**src/rtl/riscv_pkg.sv**
```systemverilog
// -----------------------------------------------------------------------------
// riscv_pkg
// Shared RISC-V definitions used by the Spatz offload path:
//   - instr_t        : raw 32-bit instruction word
//   - OPCODE_*       : major opcodes the vector unit accepts
//   - instr_class_e  : class tag carried with every queued instruction
//   - opcode_of()    : extracts the major opcode field
// -----------------------------------------------------------------------------
package riscv_pkg;

    typedef logic [31:0] instr_t;

    localparam logic [6:0] OPCODE_VEC      = 7'b1010111;
    localparam logic [6:0] OPCODE_LOAD_FP  = 7'b0000111;
    localparam logic [6:0] OPCODE_STORE_FP = 7'b0100111;
    localparam logic [6:0] OPCODE_SYSTEM   = 7'b1110011;

    typedef enum logic [1:0] {
        CLASS_VEC      = 2'd0,
        CLASS_LOAD_FP  = 2'd1,
        CLASS_STORE_FP = 2'd2,
        CLASS_SYSTEM   = 2'd3
    } instr_class_e;

    function automatic logic [6:0] opcode_of(input instr_t instr);
        return instr[6:0];
    endfunction

endpackage

```
**src/rtl/spatz_opcode_classify.sv**
```systemverilog
// -----------------------------------------------------------------------------
// spatz_opcode_classify
// Purely combinational decoder of the major opcode into an offload class.
// Ports:
//   instr_i     : instruction word under inspection
//   class_o     : class of the instruction (valid only when supported_o = 1)
//   supported_o : 1 when the opcode is one the vector unit handles
// -----------------------------------------------------------------------------
module spatz_opcode_classify
    import riscv_pkg::*;
(
    input  instr_t       instr_i,
    output instr_class_e class_o,
    output logic         supported_o
);

    // Only the opcode field matters; the rest is deliberately ignored.
    logic unused_instr_bits;
    assign unused_instr_bits = ^instr_i[31:7];

    always_comb begin
        class_o     = CLASS_VEC;
        supported_o = 1'b1;
        case (opcode_of(instr_i))
            OPCODE_VEC:      class_o = CLASS_VEC;
            OPCODE_LOAD_FP:  class_o = CLASS_LOAD_FP;
            OPCODE_STORE_FP: class_o = CLASS_STORE_FP;
            OPCODE_SYSTEM:   class_o = CLASS_SYSTEM;
            default:         supported_o = 1'b0;
        endcase
    end

endmodule

```
**src/rtl/spatz_offload_buffer.sv**
```systemverilog
// -----------------------------------------------------------------------------
// spatz_offload_buffer
// FIFO between the scalar core's offload port and the Spatz issue stage.
// Supported instructions are queued with their id and class; unsupported ones
// are accepted, dropped and reported through a one-cycle reject pulse.
//
// Parameters: Depth (1..64, any value, not only powers of two), IdWidth.
// Ports:
//   clk_i, rst_i                     : clock, asynchronous active-high reset
//   flush_i                          : discard every queued entry
//   instr_valid_i/ready_o, instr_i,
//   instr_id_i                       : offload request channel
//   issue_valid_o/ready_i, issue_instr_o,
//   issue_id_o, issue_class_o        : issue channel (registered outputs)
//   reject_valid_o, reject_id_o      : unsupported-opcode notification
//   empty_o, full_o, usage_o         : occupancy status
// Optional build feature:
//   SPATZ_OFFLOAD_STATS_EN adds stat_issued_o / stat_rejected_o, 32-bit
//   wrapping counters of issue handshakes and rejects (not cleared by flush).
// -----------------------------------------------------------------------------
module spatz_offload_buffer
    import riscv_pkg::*;
#(
    parameter int unsigned Depth   = 4,
    parameter int unsigned IdWidth = 5
) (
    input  logic                         clk_i,
    input  logic                         rst_i,
    input  logic                         flush_i,
    input  logic                         instr_valid_i,
    output logic                         instr_ready_o,
    input  logic [31:0]                  instr_i,
    input  logic [IdWidth-1:0]           instr_id_i,
    output logic                         issue_valid_o,
    input  logic                         issue_ready_i,
    output logic [31:0]                  issue_instr_o,
    output logic [IdWidth-1:0]           issue_id_o,
    output logic [1:0]                   issue_class_o,
    output logic                         reject_valid_o,
    output logic [IdWidth-1:0]           reject_id_o,
    output logic                         empty_o,
    output logic                         full_o,
    output logic [$clog2(Depth+1)-1:0]   usage_o
`ifdef SPATZ_OFFLOAD_STATS_EN
    ,
    output logic [31:0]                  stat_issued_o,
    output logic [31:0]                  stat_rejected_o
`endif
);

    localparam int unsigned PtrWidth   = (Depth > 1) ? $clog2(Depth) : 1;
    localparam int unsigned UsageWidth = $clog2(Depth + 1);

    // Storage: no reset, written only on push, read into the output stage.
    instr_t             instr_mem [Depth];
    logic [IdWidth-1:0] id_mem    [Depth];
    instr_class_e       class_mem [Depth];

    logic [PtrWidth-1:0]   rd_ptr_reg, wr_ptr_reg;
    logic [PtrWidth-1:0]   rd_ptr_inc, wr_ptr_inc, rd_ptr_next;
    logic [UsageWidth-1:0] usage_reg, usage_after_pop, usage_next;

    logic               issue_valid_reg;
    instr_t             issue_instr_reg, head_instr;
    logic [IdWidth-1:0] issue_id_reg, head_id;
    instr_class_e       issue_class_reg, head_class;

    logic               reject_valid_reg;
    logic [IdWidth-1:0] reject_id_reg;

    instr_class_e in_class;
    logic         in_supported;
    logic         full, system_hold, accept, push, reject, pop;

    spatz_opcode_classify u_classify (
        .instr_i     (instr_i),
        .class_o     (in_class),
        .supported_o (in_supported)
    );

    assign full = (usage_reg == UsageWidth'(Depth));

    // A System instruction acts as a barrier: it waits until everything
    // queued ahead of it has been issued.
    assign system_hold = instr_valid_i && in_supported && (in_class == CLASS_SYSTEM)
                         && (usage_reg != '0);

    // Ready depends only on the current occupancy, never on a same-cycle pop.
    assign instr_ready_o = !full && !flush_i && !system_hold;
    assign accept        = instr_valid_i && instr_ready_o;
    assign push          = accept && in_supported;
    assign reject        = accept && !in_supported;
    assign pop           = issue_valid_reg && issue_ready_i;

    // Explicit wrap so non-power-of-two depths work.
    assign rd_ptr_inc  = (rd_ptr_reg == PtrWidth'(Depth - 1)) ? '0 : rd_ptr_reg + 1'b1;
    assign wr_ptr_inc  = (wr_ptr_reg == PtrWidth'(Depth - 1)) ? '0 : wr_ptr_reg + 1'b1;
    assign rd_ptr_next = pop ? rd_ptr_inc : rd_ptr_reg;

    assign usage_after_pop = pop  ? usage_reg - 1'b1       : usage_reg;
    assign usage_next      = push ? usage_after_pop + 1'b1 : usage_after_pop;

    // Next head of queue for the output register. If the queue is empty once
    // this cycle's pop is done, the head can only be the entry being pushed
    // now (it is not yet in the array); otherwise it already sits in memory.
    always_comb begin
        head_instr = '0;
        head_id    = '0;
        head_class = CLASS_VEC;
        if (usage_after_pop == '0) begin
            if (push) begin
                head_instr = instr_i;
                head_id    = instr_id_i;
                head_class = in_class;
            end
        end else begin
            head_instr = instr_mem[rd_ptr_next];
            head_id    = id_mem[rd_ptr_next];
            head_class = class_mem[rd_ptr_next];
        end
    end

    always_ff @(posedge clk_i) begin
        if (push) begin
            instr_mem[wr_ptr_reg] <= instr_i;
            id_mem[wr_ptr_reg]    <= instr_id_i;
            class_mem[wr_ptr_reg] <= in_class;
        end
    end

    always_ff @(posedge clk_i or posedge rst_i) begin
        if (rst_i) begin
            rd_ptr_reg       <= '0;
            wr_ptr_reg       <= '0;
            usage_reg        <= '0;
            issue_valid_reg  <= 1'b0;
            issue_instr_reg  <= '0;
            issue_id_reg     <= '0;
            issue_class_reg  <= CLASS_VEC;
            reject_valid_reg <= 1'b0;
            reject_id_reg    <= '0;
        end else begin
            // Ready is low during flush, so reject is necessarily 0 then.
            reject_valid_reg <= reject;
            if (reject) begin
                reject_id_reg <= instr_id_i;
            end
            if (flush_i) begin
                rd_ptr_reg      <= '0;
                wr_ptr_reg      <= '0;
                usage_reg       <= '0;
                issue_valid_reg <= 1'b0;
                issue_instr_reg <= '0;
                issue_id_reg    <= '0;
                issue_class_reg <= CLASS_VEC;
            end else begin
                rd_ptr_reg      <= rd_ptr_next;
                wr_ptr_reg      <= push ? wr_ptr_inc : wr_ptr_reg;
                usage_reg       <= usage_next;
                issue_valid_reg <= (usage_next != '0);
                issue_instr_reg <= head_instr;
                issue_id_reg    <= head_id;
                issue_class_reg <= head_class;
            end
        end
    end

    assign issue_valid_o  = issue_valid_reg;
    assign issue_instr_o  = issue_instr_reg;
    assign issue_id_o     = issue_id_reg;
    assign issue_class_o  = issue_class_reg;
    assign reject_valid_o = reject_valid_reg;
    assign reject_id_o    = reject_id_reg;
    assign empty_o        = (usage_reg == '0);
    assign full_o         = full;
    assign usage_o        = usage_reg;

`ifdef SPATZ_OFFLOAD_STATS_EN
    logic [31:0] stat_issued_reg, stat_rejected_reg;

    // Statistics survive flush; only reset clears them.
    always_ff @(posedge clk_i or posedge rst_i) begin
        if (rst_i) begin
            stat_issued_reg   <= '0;
            stat_rejected_reg <= '0;
        end else begin
            if (pop) begin
                stat_issued_reg <= stat_issued_reg + 32'd1;
            end
            if (reject) begin
                stat_rejected_reg <= stat_rejected_reg + 32'd1;
            end
        end
    end

    assign stat_issued_o   = stat_issued_reg;
    assign stat_rejected_o = stat_rejected_reg;
`endif

endmodule

```
**config.mk**
```make
export PLATFORM = ihp-sg13g2
export DESIGN_NAME = spatz_offload_buffer
export DESIGN_NICKNAME = d
export VERILOG_FILES = /design/src/rtl/riscv_pkg.sv /design/src/rtl/spatz_opcode_classify.sv /design/src/rtl/spatz_offload_buffer.sv
export SDC_FILE = /design/constraint.sdc
export NUM_CORES = 1
export LEC_CHECK = 0
export BUFFER_PORTS_ARGS = -buffer_cell sg13g2_buf_2
export CAP_MARGIN = 30
export CORE_ASPECT_RATIO = 1.5
export CORE_MARGIN = 17
export CORE_UTILIZATION = 63
export CTS_CLUSTER_DIAMETER = 80
export CTS_CLUSTER_SIZE = 8
export DETAILED_ROUTE_END_ITERATION = 6
export GPL_TIMING_DRIVEN = 0
export PLACE_DENSITY_LB_ADDON = 0.08
export SLEW_MARGIN = 25
export SYNTH_ARGS = -nofsm -noshare
export SYNTH_HDL_FRONTEND = slang
export SYNTH_SLANG_ARGS = --single-unit
```
**constraint.sdc**
```tcl
create_clock -name clk_i -period 2.6 [get_ports clk_i]
set_clock_uncertainty 0.1 [all_clocks]
set_input_delay 0.26 -clock clk_i [delete_from_list [all_inputs] [get_ports clk_i]]
set_output_delay 0.26 -clock clk_i [all_outputs]
set_load 0.05 [all_outputs]
```
* Yosys cells after proc, flatten, opt, wreduce, memory -nomap -nowiden
Memories as Yosys holds them, arrays and structs flattened. Index checks and enable logic that the tools add are counted.
Cells by class: add/sub/neg operators 4, reduce and logical (&&, ||, !) cells 19, muxes and demuxes 23, equal/unequal tests 8
Operators by type and width (number):
- 32-bit two-way mux | 3
- 2-bit two-way mux | 9
- 5-bit two-way mux | 3
- 7-bit == test, second input constant | 2
- 1-bit logical AND | 9
- 3-bit two-way mux | 3
- 7-bit by 3-bit == test with 1-bit output, second input constant | 1
- 7-bit by 6-bit == test with 1-bit output, second input constant | 1
- 2-bit == test, second input constant | 3
- 3-bit logical NOT | 2
- 2-bit case mux with 3 select lines | 1
- 3-bit nonzero test | 2
- 2-bit by 1-bit adder with 2-bit output, second input constant | 2
- 1-bit logical NOT | 4
- 1-bit two-way mux | 4
- 4-bit OR reduction | 1
- 3-bit by 1-bit adder with 3-bit output, second input constant | 1
- 3-bit == test, second input constant | 1
- 3-bit by 1-bit subtractor with 3-bit output, second input constant | 1
- 2-bit nonzero test | 1
Word-level totals: output and inout port bits 52, bits in writable memories 156, memories kept 3, register bits 53, bits of input ports 42, logic and storage cells 66
Memory list:
- instr_mem | depth 4, width 32, read ports 1, clocked after Yosys merged registers in 0, wr ports 1, RTL line spatz_offload_buffer.sv:55 | instr_t instr_mem [Depth];
- id_mem | depth 4, width 5, read ports 1, clocked after Yosys merged registers in 0, wr ports 1, RTL line spatz_offload_buffer.sv:56 | logic [IdWidth-1:0] id_mem [Depth];
- class_mem | depth 4, width 2, read ports 1, clocked after Yosys merged registers in 0, wr ports 1, RTL line spatz_offload_buffer.sv:57 | instr_class_e class_mem [Depth];

* Depth between registers and ports, before layout
Gate-level depths: netlist of the first run.
word-level depth 13, mapped depth 12, gate-level depth less buffers 6

* Cells and area by module
Synthesis of the first run repeated with hierarchy kept, for this count alone.
Second synthesis, totals: cell total of the unflattened synthesis 625, area total of the unflattened synthesis 16857.9 um^2
By module, submodules not included:
- spatz_offload_buffer | cells an instance 611, sequential area each 10238.7 um^2, times used 1, area each 16729.1 um^2
- spatz_opcode_classify | cells an instance 14, sequential area each 0.0 um^2, times used 1, area each 128.8 um^2

* Worst setup path before layout of the first run
No wires, ideal clock.
path kind flip-flop to flip-flop, start reg usage_reg[1], in the netlist usage_o[1], end mem instr_mem[2][24] (netlist bit), library setup time 0.122 ns, path slack 0.884 ns, cell stages (with the launch flop) 13, arrival time 1.495 ns, period minus slack after synthesis 1.716 ns, data required time 2.378 ns, path buffers 6, cell sequence dfrbpq_1 -> buf_8 -> or2_2 -> nand4_1 -> and2_1 -> buf_2 -> and2_1 -> buf_4 -> and3_2 -> buf_8 -> buf_8 -> buf_16 -> mux2_1
On the way: word-level cells in the longest chain between the ends 8, elaborated cells between the ends (all ways) 11, those cells by class eq/ne (1); mux (2); reduce/logical (8)
Ends and longest elaborated chain:
- start, declared | RTL line spatz_offload_buffer.sv:61 | logic [UsageWidth-1:0] usage_reg, usage_after_pop, usage_next;
- start signal, assigned | RTL line spatz_offload_buffer.sv:159 | usage_reg <= usage_next;
- 3-bit == test or 3-bit nonzero test (tied branches) | RTL line spatz_offload_buffer.sv:81, spatz_offload_buffer.sv:86
- 1-bit logical NOT or 1-bit logical AND (tied branches) | RTL line spatz_offload_buffer.sv:89, spatz_offload_buffer.sv:86
- 1-bit logical AND or 1-bit logical NOT (tied branches) | RTL line spatz_offload_buffer.sv:89 | assign instr_ready_o = !full && !flush_i && !system_hold;
- 1-bit logical AND * | RTL line spatz_offload_buffer.sv:89
- 1-bit logical AND * | RTL line spatz_offload_buffer.sv:90 | assign accept = instr_valid_i && instr_ready_o;
- 1-bit logical AND * | RTL line spatz_offload_buffer.sv:91 | assign push = accept && in_supported;
- 1-bit two-way mux * | RTL line spatz_offload_buffer.sv:124 | if (push) begin
- 1-bit two-way mux (not written as such) * | RTL line spatz_offload_buffer.sv:125 | instr_mem[wr_ptr_reg] <= instr_i;
- end, declared | RTL line spatz_offload_buffer.sv:55
Every way passes the cells marked *; elsewhere a longest branch is shown, timed or not.

* Worst setup path in the final report of the first run
start reg usage_reg[0], in the netlist usage_o[0], end mem instr_mem[2][30] (netlist bit)
Same word-level chain as after synthesis.

==> results of run 1 <==
==> critical path: stages (launching register included) <==
cell,delay (ns)
dfrbpq_1,0.20
buf_8,0.10
or2_2,0.16
nand4_1,0.07
and2_1,0.10
buf_2,0.09
and2_1,0.10
buf_4,0.11
and3_2,0.16
buf_8,0.08
buf_8,0.07
buf_1,0.29
buf_16,0.16
buf_1,0.23
mux2_1,0.22
==> through the flow <==
| step | worst slack (ns) | power, mW | std cells | area [sq um] |
|---|---|---|---|---|
| 3_3_place_gp | 0.599 | 5.29 | 887 | 18600 |
| 5_1_grt | 0.105 | 8.13 | 968 | 20400 |
| 4_1_cts | 0.211 | 7.96 | 968 | 20400 |
| 6_report | 0.243 | 7.96 | 968 | 20400 |
| 3_5_place_dp | 0.0100 | 5.32 | 933 | 19000 |
| 2_1_floorplan | 0.884 | 5.13 | 795 | 17800 |
==> power breakdown <==
group / switching (mW) / internal, mW
clock: 0.910 / 1.75
sequential: 0.0463 / 4.54
combinational: 0.345 / 0.364
total: 1.30 / 6.65
==> path summary, 6_finish.rpt <==
check,from,end,slack [ns],depth (start not counted)
worst max-delay path,usage_o[0],instr_mem[2][30],0.24,14
min in group asynchronous,rst_i,reject_id_o[0],0.41,4
worst max register to register,usage_o[0],instr_mem[2][30],0.24,14
worst min-delay path,instr_i[15],issue_instr_o[15],0.07,3
worst min register to register,instr_mem[3][3],instr_mem[3][3],0.17,1
max in group asynchronous,rst_i,wr_ptr_reg[1],1.57,5
==> cell usage after synthesis (4+ instances only) <==
master    number  area share
nor2_1        17      0.0074
and2_1         9      0.0049
mux2_1       146        0.16
buf_4          6      0.0052
inv_1         39       0.013
nand2b_1       6      0.0033
buf_8         11       0.016
nor2b_1        4      0.0022
buf_2         16      0.0087
nand2_1       45       0.020
buf_1         11      0.0048
nand3_1        5      0.0027
or2_1          4      0.0022
o21ai_1       40       0.022
mux4_1        39       0.089
dfrbpq_1     209        0.61
==> logic make-up (layout without fill, tap and decap cells) <==
group | count (synthesis) | count (layout)
other | 1 | 156
DFF | 209 | 209
buffers and inverters | 85 | 258
AOI/OAI and AO/OA | 51 | 51
xor gates and xnor gates | 6 | 6
muxes | 185 | 185
and+or+nand+nor | 103 | 103
==> layout make-up <==
cell class | count | area [sq um] | share of cell area
flip-flops and latches | 209 | 10200 | 0.501
multi-input cells | 345 | 5570 | 0.273
clock buffers | 34 | 1430 | 0.0702
repair buffers | 138 | 1170 | 0.0572
tie cells | 156 | 1130 | 0.0554
plain buffers | 46 | 662 | 0.0324
inverters | 39 | 212 | 0.0104
clock inverters | 1 | 5.44 | 0.000267
==> routing by layer <==
| layer | GRT usage | part of all wire | vias up |
|---|---|---|---|
| Metal4 | 0.00188 | 0.031 | 0 |
| Metal5 | 0 | 0 | - |
| Metal3 | 0.145 | 0.40 | 123 |
| Metal2 | 0.293 | 0.57 | 2639 |
| Metal1 | - | - | 2960 |
==> metrics.yaml, run 1 <==
layout:
  final_core_util: 0.784
  nNetsFinal: 1009
  drive_above_1_share: 0.174
  largest_register_ffs: 128
  diodes: 0
  syn_to_final_growth_pct: 22.4
  regMostFlops: "instr_mem"
  layout_commonest_cell: "dfrbpq_1"
  n_fill_cell: 954
  mostFrequentLayoutCells: "209 x dfrbpq_1, 156 x tiehi, 146 x mux2_1, 108 x buf_2, 57 x buf_1"
cts:
  hold_buffers: 0
  cts-htree-levels: 2
  path_clk_slew_ns: 0.03
  clock_path_buffers: 3
  cts_made_buffers: 32
  cts_resized: 0
  worstSkewPairLatency_ns: 0.29
  cts_setup_buffers: 0
  clockRootBuffer: "buf_8"
  cts_tree: "done"
  cts.sinks: 209
timing:
  holdWs_ns: 0.0723
  finalSetupViolCount: 0
  min_period_ns: 2.36
  rsz0062_at_grt: "false"
  drv_fanout: 0
  tns_ns: 0
  slew_headroom: 0.822
  worst_pin_slew_ns: 0.446
  post-route-period-util: 0.907
  hold_violations: 0
  slew_viol_final: 0
  fmax_ghz: 0.424
floorplanning:
  dieArea_sq_um: 38900
  die_h_um: 233
  well_tap_count: 0
  start_util: 0.641
  coreArea_sq_um: 26000
  num_rows: 52
  pin_count: 94
  die_x_um: 167
route:
  avgViaCountPerCell: 5.91
  drtIter0Drc: 287
  wl_metal3_um: 12000
  wl_metal2_um: 17200
  wl_metal4_um: 943
  routed_wl_um: 30200
  vias: 5722
  first_pass_iters: 4
  drtAntennaViolNets: 0
  drc: 0
  wl_per_cell_um: 31.2
yosys:
  avgSynthCellArea_sq_um: 26.1
  ys_warn_count: 1
  yosysUniqueCellTypes: 35
  synth_compound_area_frac: 0.0294
  synth_cells: 640
  synth_comb_area_leader: "multiplexers"
  synth_simple_gate_area_frac: 0.0512
  synth_xor_area_frac: 0.00522
  ys_seq_area_frac: 0.614
  synth-seq-cells: 209
  synthMuxAreaShare: 0.248
  ys.flop_type: "dfrbpq_1"
  netlist_area_sq_um: 16700
worst_setup_path:
  path_class: "flip-flop to flip-flop"
  cp-start-kind: "flip-flop"
  worst_setup_path_end_kind: "flip-flop"
  arrival_ns: 2.43
  worstPathRequired_ns: 2.67
  cp_max_fo: 8
status:
  outcome: "finished, final reports clean"
grt:
  grt_pass1_wl_um: 46700
  grt_max_degree: 9
  grt_pass1_vias: 6198
  antenna_found_initial: 0
  grt_usage: 0.105
  overflow: 0
power_and_ir_drop:
  powerDensity_nw_per_um2: 390
  vdd_ir_drop_max_mv: 7.99
  p_leak_nw: 510
placed_design:
  port_buffers: 92
  dp_hpwl_um: 23100
  gp_congestion: 0.494
hold_path:
  hold_path_class: "input pin to flip-flop"
run:
  max_cap_violations: 0
Power figures use the tool's default switching activity.
==> run 2, diff against run 1 <==
--- a/config.mk
+++ b/config.mk
@@ -7,15 +7,17 @@
 export LEC_CHECK = 0
 export BUFFER_PORTS_ARGS = -buffer_cell sg13g2_buf_2
 export CAP_MARGIN = 30
+export CELL_PAD_IN_SITES_DETAIL_PLACEMENT = 1
+export CELL_PAD_IN_SITES_GLOBAL_PLACEMENT = 1
 export CORE_ASPECT_RATIO = 1.5
 export CORE_MARGIN = 17
-export CORE_UTILIZATION = 63
+export CORE_UTILIZATION = 25
 export CTS_CLUSTER_DIAMETER = 80
 export CTS_CLUSTER_SIZE = 8
 export DETAILED_ROUTE_END_ITERATION = 6
 export GPL_TIMING_DRIVEN = 0
 export PLACE_DENSITY_LB_ADDON = 0.08
-export SLEW_MARGIN = 25
+export SLEW_MARGIN = 40
 export SYNTH_ARGS = -nofsm -noshare
 export SYNTH_HDL_FRONTEND = slang
 export SYNTH_SLANG_ARGS = --single-unit
==> run 2 against run 1 <==
Against the previous run: fmax grew 0.25%; sequential share of layout area down 0.20 points; wire length grew 18%; core utilization is 47 points lower; setup slack gained 0.0060 ns; critical path type unchanged; largest power group unchanged.
==> metrics.yaml, run 2 (synthesized netlist as in run 1, its figures left out) <==
placed_design:
  gp_congestion: 0.481  # -2.6%
  dp_hpwl_um: 26400  # +14%
  port_buffers: 92  # unchanged
floorplanning:
  start_util: 0.253  # -0.388
  pin_count: 94  # unchanged
  dieArea_sq_um: 85800  # +120%
  num_rows: 83  # +60%
  die_x_um: 245  # +47%
  die_h_um: 350  # +50%
  well_tap_count: 0  # unchanged
  coreArea_sq_um: 66000  # +150%
worst_setup_path:
  worst_setup_path_end_kind: "flip-flop"
  cp_cell_sequence: "buf_8 -> or2_2 -> nand4_1 -> and2_1 -> buf_2 -> and2_1 -> buf_4 -> and3_2 -> buf_8 -> buf_8 -> buf_1 -> buf_16 -> buf_1 -> mux2_1"
  cp_slowest_cell: "buf_1"
  cp-start-kind: "flip-flop"
  path_class: "flip-flop to flip-flop"
  cp_max_fo: 8  # unchanged
  worstReg2RegEnd: "instr_mem[2][27]"
  endpoint: "instr_mem[2][27]"
  arrival_ns: 2.39  # -0.04 ns
  r2r_slack_ns: 0.25  # about the same
  r2r_start: "usage_o[0]"
  worstPathRequired_ns: 2.64  # -0.03 ns
  crit_start: "usage_o[0]"
  crit_path_frequent_cell: "buf_8"
  critPathMaxStageDelay_ns: 0.30  # about the same
  rr_worst_depth: 14  # unchanged
route:
  routed_wl_um: 35700  # +18%
  vias: 5452  # -4.7%
  drc: 0  # unchanged
  avgViaCountPerCell: 5.63  # -4.8%
  wl_metal3_um: 16000  # +33%
  drtAntennaViolNets: 0  # unchanged
  wl_metal2_um: 19600  # +14%
  wl_metal4_um: 17  # -98%
  wl_per_cell_um: 36.8  # +18%
  drtIter0Drc: 170  # -41%
  first_pass_iters: 4  # unchanged
timing:
  finalSetupViolCount: 0  # unchanged
  drv_fanout: 0  # unchanged
  post-route-period-util: 0.904  # -0.00230
  fmax_ghz: 0.425  # +0.25%
  min_period_ns: 2.35  # -0.00598 ns
  tns_ns: 0  # unchanged
  holdWs_ns: 0.118  # +0.0454 ns
  hold_violations: 0  # unchanged
  rsz0062_at_grt: "false"
  slew_headroom: 0.815  # -0.00717
  worst_pin_slew_ns: 0.464  # +0.0180 ns
  slew_viol_final: 0  # unchanged
cts:
  clock_path_buffers: 3  # unchanged
  worstSkewPairLatency_ns: 0.25  # -0.04 ns
  cts_tree: "done"
  cts.sinks: 209  # unchanged
  clockRootBuffer: "buf_16"
  path_clk_slew_ns: 0.03  # about the same
  cts-htree-levels: 2  # unchanged
  cts_made_buffers: 32  # unchanged
layout:
  layout_commonest_cell: "dfrbpq_1"
  drive_above_1_share: 0.174  # +0.000853
  mostFrequentLayoutCells: "209 x dfrbpq_1, 156 x tiehi, 146 x mux2_1, 109 x buf_2, 55 x buf_1"
  largest_register_ffs: 128  # unchanged
  nNetsFinal: 1008  # -0.099%
  regMostFlops: "instr_mem"
  syn_to_final_growth_pct: 22.8
  diodes: 0  # unchanged
run:
  max_cap_violations: 0  # unchanged
power_and_ir_drop:
  vdd_ir_drop_max_mv: 3.39  # -58%
  p_leak_nw: 2900  # +470%
  powerDensity_nw_per_um2: 398  # +2.1%
grt:
  grt_max_degree: 9  # unchanged
  grt_pass1_vias: 6366  # +2.7%
  grt_pass1_wl_um: 52200  # +12%
  antenna_found_initial: 0  # unchanged
  grt_usage: 0.0556  # -0.0496
  overflow: 0  # unchanged
hold_path:
  hold_path_class: "input pin to flip-flop"
status:
  outcome: "finished, final reports clean"
## run 2: changes by cell type in the layout (fill, tap and decap cells not counted)
| cell | before | now |
|---|---|---|
| buf_16 | 31 | 35 |
| buf_1 | 57 | 55 |
| buf_2 | 108 | 109 |
| inv_1 | 40 | 42 |
| buf_8 | 16 | 11 |
| inv_4 | 0 | 1 |
## run 2: worst min-delay path by stage
stage	from	endpoint	cells after the start
4_1_cts	instr_i[7]	issue_instr_o[7]	3
5_1_grt	instr_i[7]	issue_instr_o[7]	3
3_5_place_dp	instr_mem[3][3]	instr_mem[3][3]	1
6_report	instr_i[8]	issue_instr_o[8]	3
2_1_floorplan	instr_mem[3][3]	instr_mem[3][3]	1
3_3_place_gp	instr_mem[1][3]	instr_mem[1][3]	1
## run 2: where the power goes
group          internal [mW]  switching, mW  total, mW
Clock                   1.85          0.998       2.85
Combinational          0.364          0.352      0.717
Sequential              4.54         0.0428       4.58
Total                   6.76           1.39       8.15
## run 2: area by class of cell
cell class / count / area, sq um
repair buffers: 137 / 1160
fillers: 4487 / 45500
plain buffers: 46 / 662
clock inverters: 4 / 27.2
inverters: 39 / 212
multi-input cells: 345 / 5570
tie cells: 156 / 1130
clock buffers: 33 / 1500
flip-flops and latches: 209 / 10200
## run 2: what timing repair did
action                     4_1_cts  5_1_grt
setup buffers                    0        0
hold buffers                     0        0
setup endpoints to repair        0       16
gates resized for setup          0        1
## run 2: through the flow
step	std cells	area, sq um	power (mW)	worst slack [ns]	utilization
floorplan	795	17800	5.13	0.884	-
global placement	887	18600	5.33	0.266	0.283
detailed placement	932	19000	5.36	0.0767	0.288
CTS	969	20500	8.24	0.117	0.311
global route	969	20500	8.41	0.0124	0.311
finish	969	20500	8.15	0.249	0.311
## run 2: worst max-delay path, delay by kind of cell (launching register included)
family                 cells  cell delay, ns
buffers and inverters      8            1.14
flip-flops                 1            0.19
multiplexers               1            0.22
AND/OR/NAND/NOR            5            0.58
## run 2: per-layer routing
layer | vias to the layer above | global-route usage | share of wire
Metal1 | 2954 | - | -
Metal2 | 2490 | 0.138 | 0.55
Metal3 | 8 | 0.0893 | 0.45
Metal4 | 0 | 0 | 0.00048
Metal5 | - | 0 | 0
==> run 3, diff against run 2 <==
--- a/config.mk
+++ b/config.mk
@@ -11,12 +11,13 @@
 export CELL_PAD_IN_SITES_GLOBAL_PLACEMENT = 1
 export CORE_ASPECT_RATIO = 1.5
 export CORE_MARGIN = 17
-export CORE_UTILIZATION = 25
+export CORE_UTILIZATION = 45
 export CTS_CLUSTER_DIAMETER = 80
 export CTS_CLUSTER_SIZE = 8
 export DETAILED_ROUTE_END_ITERATION = 6
 export GPL_TIMING_DRIVEN = 0
 export PLACE_DENSITY_LB_ADDON = 0.08
+export RECOVER_POWER = 25
 export SLEW_MARGIN = 40
 export SYNTH_ARGS = -nofsm -noshare
 export SYNTH_HDL_FRONTEND = slang
==> run 3 against run 2 <==
Against the previous run: count of clock-buffer cells in the layout is 1 higher; final area is 0.77% lower; die area down 40%; critical path depth unchanged; sequential power about the same; combinational power decreased by 1%; setup slack lost 0.015 ns; register-to-register slack hardly changed; global-route usage increased by 2.9 points; highest routed layer unchanged; clock power is 6% lower.
==> metrics.yaml, run 3 (synthesized netlist as in run 1, its figures left out) <==
floorplanning:
  num_rows: 61  # -27%
  coreArea_sq_um: 36100  # -45%
  dieArea_sq_um: 51600  # -40%
  pin_count: 94  # unchanged
  well_tap_count: 0  # unchanged
  die_h_um: 270  # -23%
  start_util: 0.462  # +0.210
  die_x_um: 191  # -22%
route:
  drc: 0  # unchanged
  vias: 5635  # +3.4%
  wl_metal4_um: 356  # +2000%
  wl_metal2_um: 18400  # -6.2%
  wl_metal3_um: 13600  # -15%
  wl_per_cell_um: 33.4  # -9.3%
  routed_wl_um: 32300  # -9.4%
  first_pass_iters: 4  # unchanged
  drtAntennaViolNets: 0  # unchanged
  avgViaCountPerCell: 5.82  # +3.5%
  drtIter0Drc: 223  # +31%
timing:
  fmax_ghz: 0.423  # -0.61%
  rsz0062_at_grt: "false"
  slew_headroom: 0.812  # -0.00253
  finalSetupViolCount: 0  # unchanged
  holdWs_ns: 0.0659  # -0.0518 ns
  hold_violations: 0  # unchanged
  tns_ns: 0  # unchanged
  slew_viol_final: 0  # unchanged
  post-route-period-util: 0.910  # +0.00558
  drv_fanout: 0  # unchanged
  worst_pin_slew_ns: 0.470  # +0.00634 ns
  min_period_ns: 2.37  # +0.0145 ns
worst_setup_path:
  cp-start-kind: "flip-flop"
  arrival_ns: 2.45  # +0.06 ns
  path_class: "flip-flop to flip-flop"
  cp_max_fo: 8  # unchanged
  worstPathRequired_ns: 2.68  # +0.04 ns
  worst_setup_path_end_kind: "flip-flop"
layout:
  layout_commonest_cell: "dfrbpq_1"
  drive_above_1_share: 0.129  # -0.0453
  regMostFlops: "instr_mem"
  mostFrequentLayoutCells: "209 x dfrbpq_1, 156 x tiehi, 146 x mux2_1, 100 x buf_1, 65 x buf_2"
  nNetsFinal: 1009  # +0.099%
  syn_to_final_growth_pct: 21.9
  diodes: 0  # unchanged
  final_core_util: 0.564  # +0.253
  largest_register_ffs: 128  # unchanged
  instances_no_fill: 968  # -0.10%
cts:
  path_clk_slew_ns: 0.03  # about the same
  cts_setup_buffers: 0  # unchanged
  cts-htree-levels: 2  # unchanged
  cts_tree: "done"
  worstSkewPairLatency_ns: 0.30  # +0.05 ns
  cts_resized: 0  # unchanged
  clockRootBuffer: "buf_8"
  clock_path_buffers: 3  # unchanged
  hold_buffers: 0  # unchanged
  cts_made_buffers: 32  # unchanged
  cts.sinks: 209  # unchanged
grt:
  grt_max_degree: 9  # unchanged
  grt_pass1_wl_um: 49400  # -5.4%
  grt_usage: 0.0842  # +0.0286
  overflow: 0  # unchanged
  antenna_found_initial: 0  # unchanged
  grt_pass1_vias: 6403  # +0.58%
hold_path:
  hold_path_class: "input pin to flip-flop"
power_and_ir_drop:
  powerDensity_nw_per_um2: 392  # -1.5%
  p_leak_nw: 1040  # -64%
  vdd_ir_drop_max_mv: 3.11  # -8.4%
  p_total_mw: 7.97  # -2.2%
run:
  max_cap_violations: 0  # unchanged
status:
  outcome: "finished, final reports clean"
placed_design:
  port_buffers: 92  # unchanged
  dp_hpwl_um: 24900  # -5.6%
  gp_congestion: 0.471  # -2.1%
  dp_cells: 933  # +0.11%
## run 3: cell count changes in the layout (fill, tap and decap cells not counted)
cell	before	now
buf_1	55	100
buf_2	109	65
buf_8	11	16
buf_16	35	31
inv_1	42	40
inv_4	1	0
## run 3: report_power, final
part           switching, mW  internal (mW)
clock                  0.924           1.75
sequential            0.0447           4.54
combinational          0.351          0.358
total                   1.32           6.65
## run 3: per-stage QoR
stage          cell area [sq um]  setup slack [ns]
6_report                   20300             0.234
5_1_grt                    20300            0.0660
4_1_cts                    20400             0.181
3_5_place_dp               19000             0.144
2_1_floorplan              17800             0.884
3_3_place_gp               18600             0.485
## run 3: routing by layer
layer	share of wire	GRT usage	vias to the layer above
Metal1	-	-	2956
Metal2	0.57	0.219	2647
Metal4	0.011	0.00119	0
Metal3	0.42	0.126	32
Metal5	0	0	-
## run 3: cell type report
type	instances	area (sq um)
fill	2102	15700
clock buffer	34	1430
buffer	46	662
sequential	209	10200
clock inverter	1	5.44
tie	156	1130
multi-input combinational	345	5570
timing repair buffer	138	1090
inverter	39	212
## run 3: worst max-delay path, cell delays in order (launching register included)
cell and delay [ns]:
dfrbpq_1 0.20, buf_8 0.09, or2_2 0.16, nand4_1 0.07, and2_1 0.10, buf_2 0.09, and2_1 0.10, buf_4 0.10
and3_2 0.16, buf_8 0.08, buf_8 0.07, buf_1 0.31, buf_16 0.16, buf_1 0.23, mux2_1 0.22
## run 3: final timing paths
path | from | end | slack (ns) | depth (start not counted)
max in group asynchronous | rst_i | reject_id_o[2] | 1.32 | 6
min reg2reg | reject_id_o[3] | reject_id_o[3] | 0.18 | 2
max reg2reg | usage_o[1] | instr_mem[2][29] | 0.23 | 14
min in group asynchronous | rst_i | wr_ptr_reg[0] | 0.31 | 3
min | instr_i[28] | issue_instr_o[28] | 0.07 | 3
max | usage_o[1] | instr_mem[2][29] | 0.23 | 14
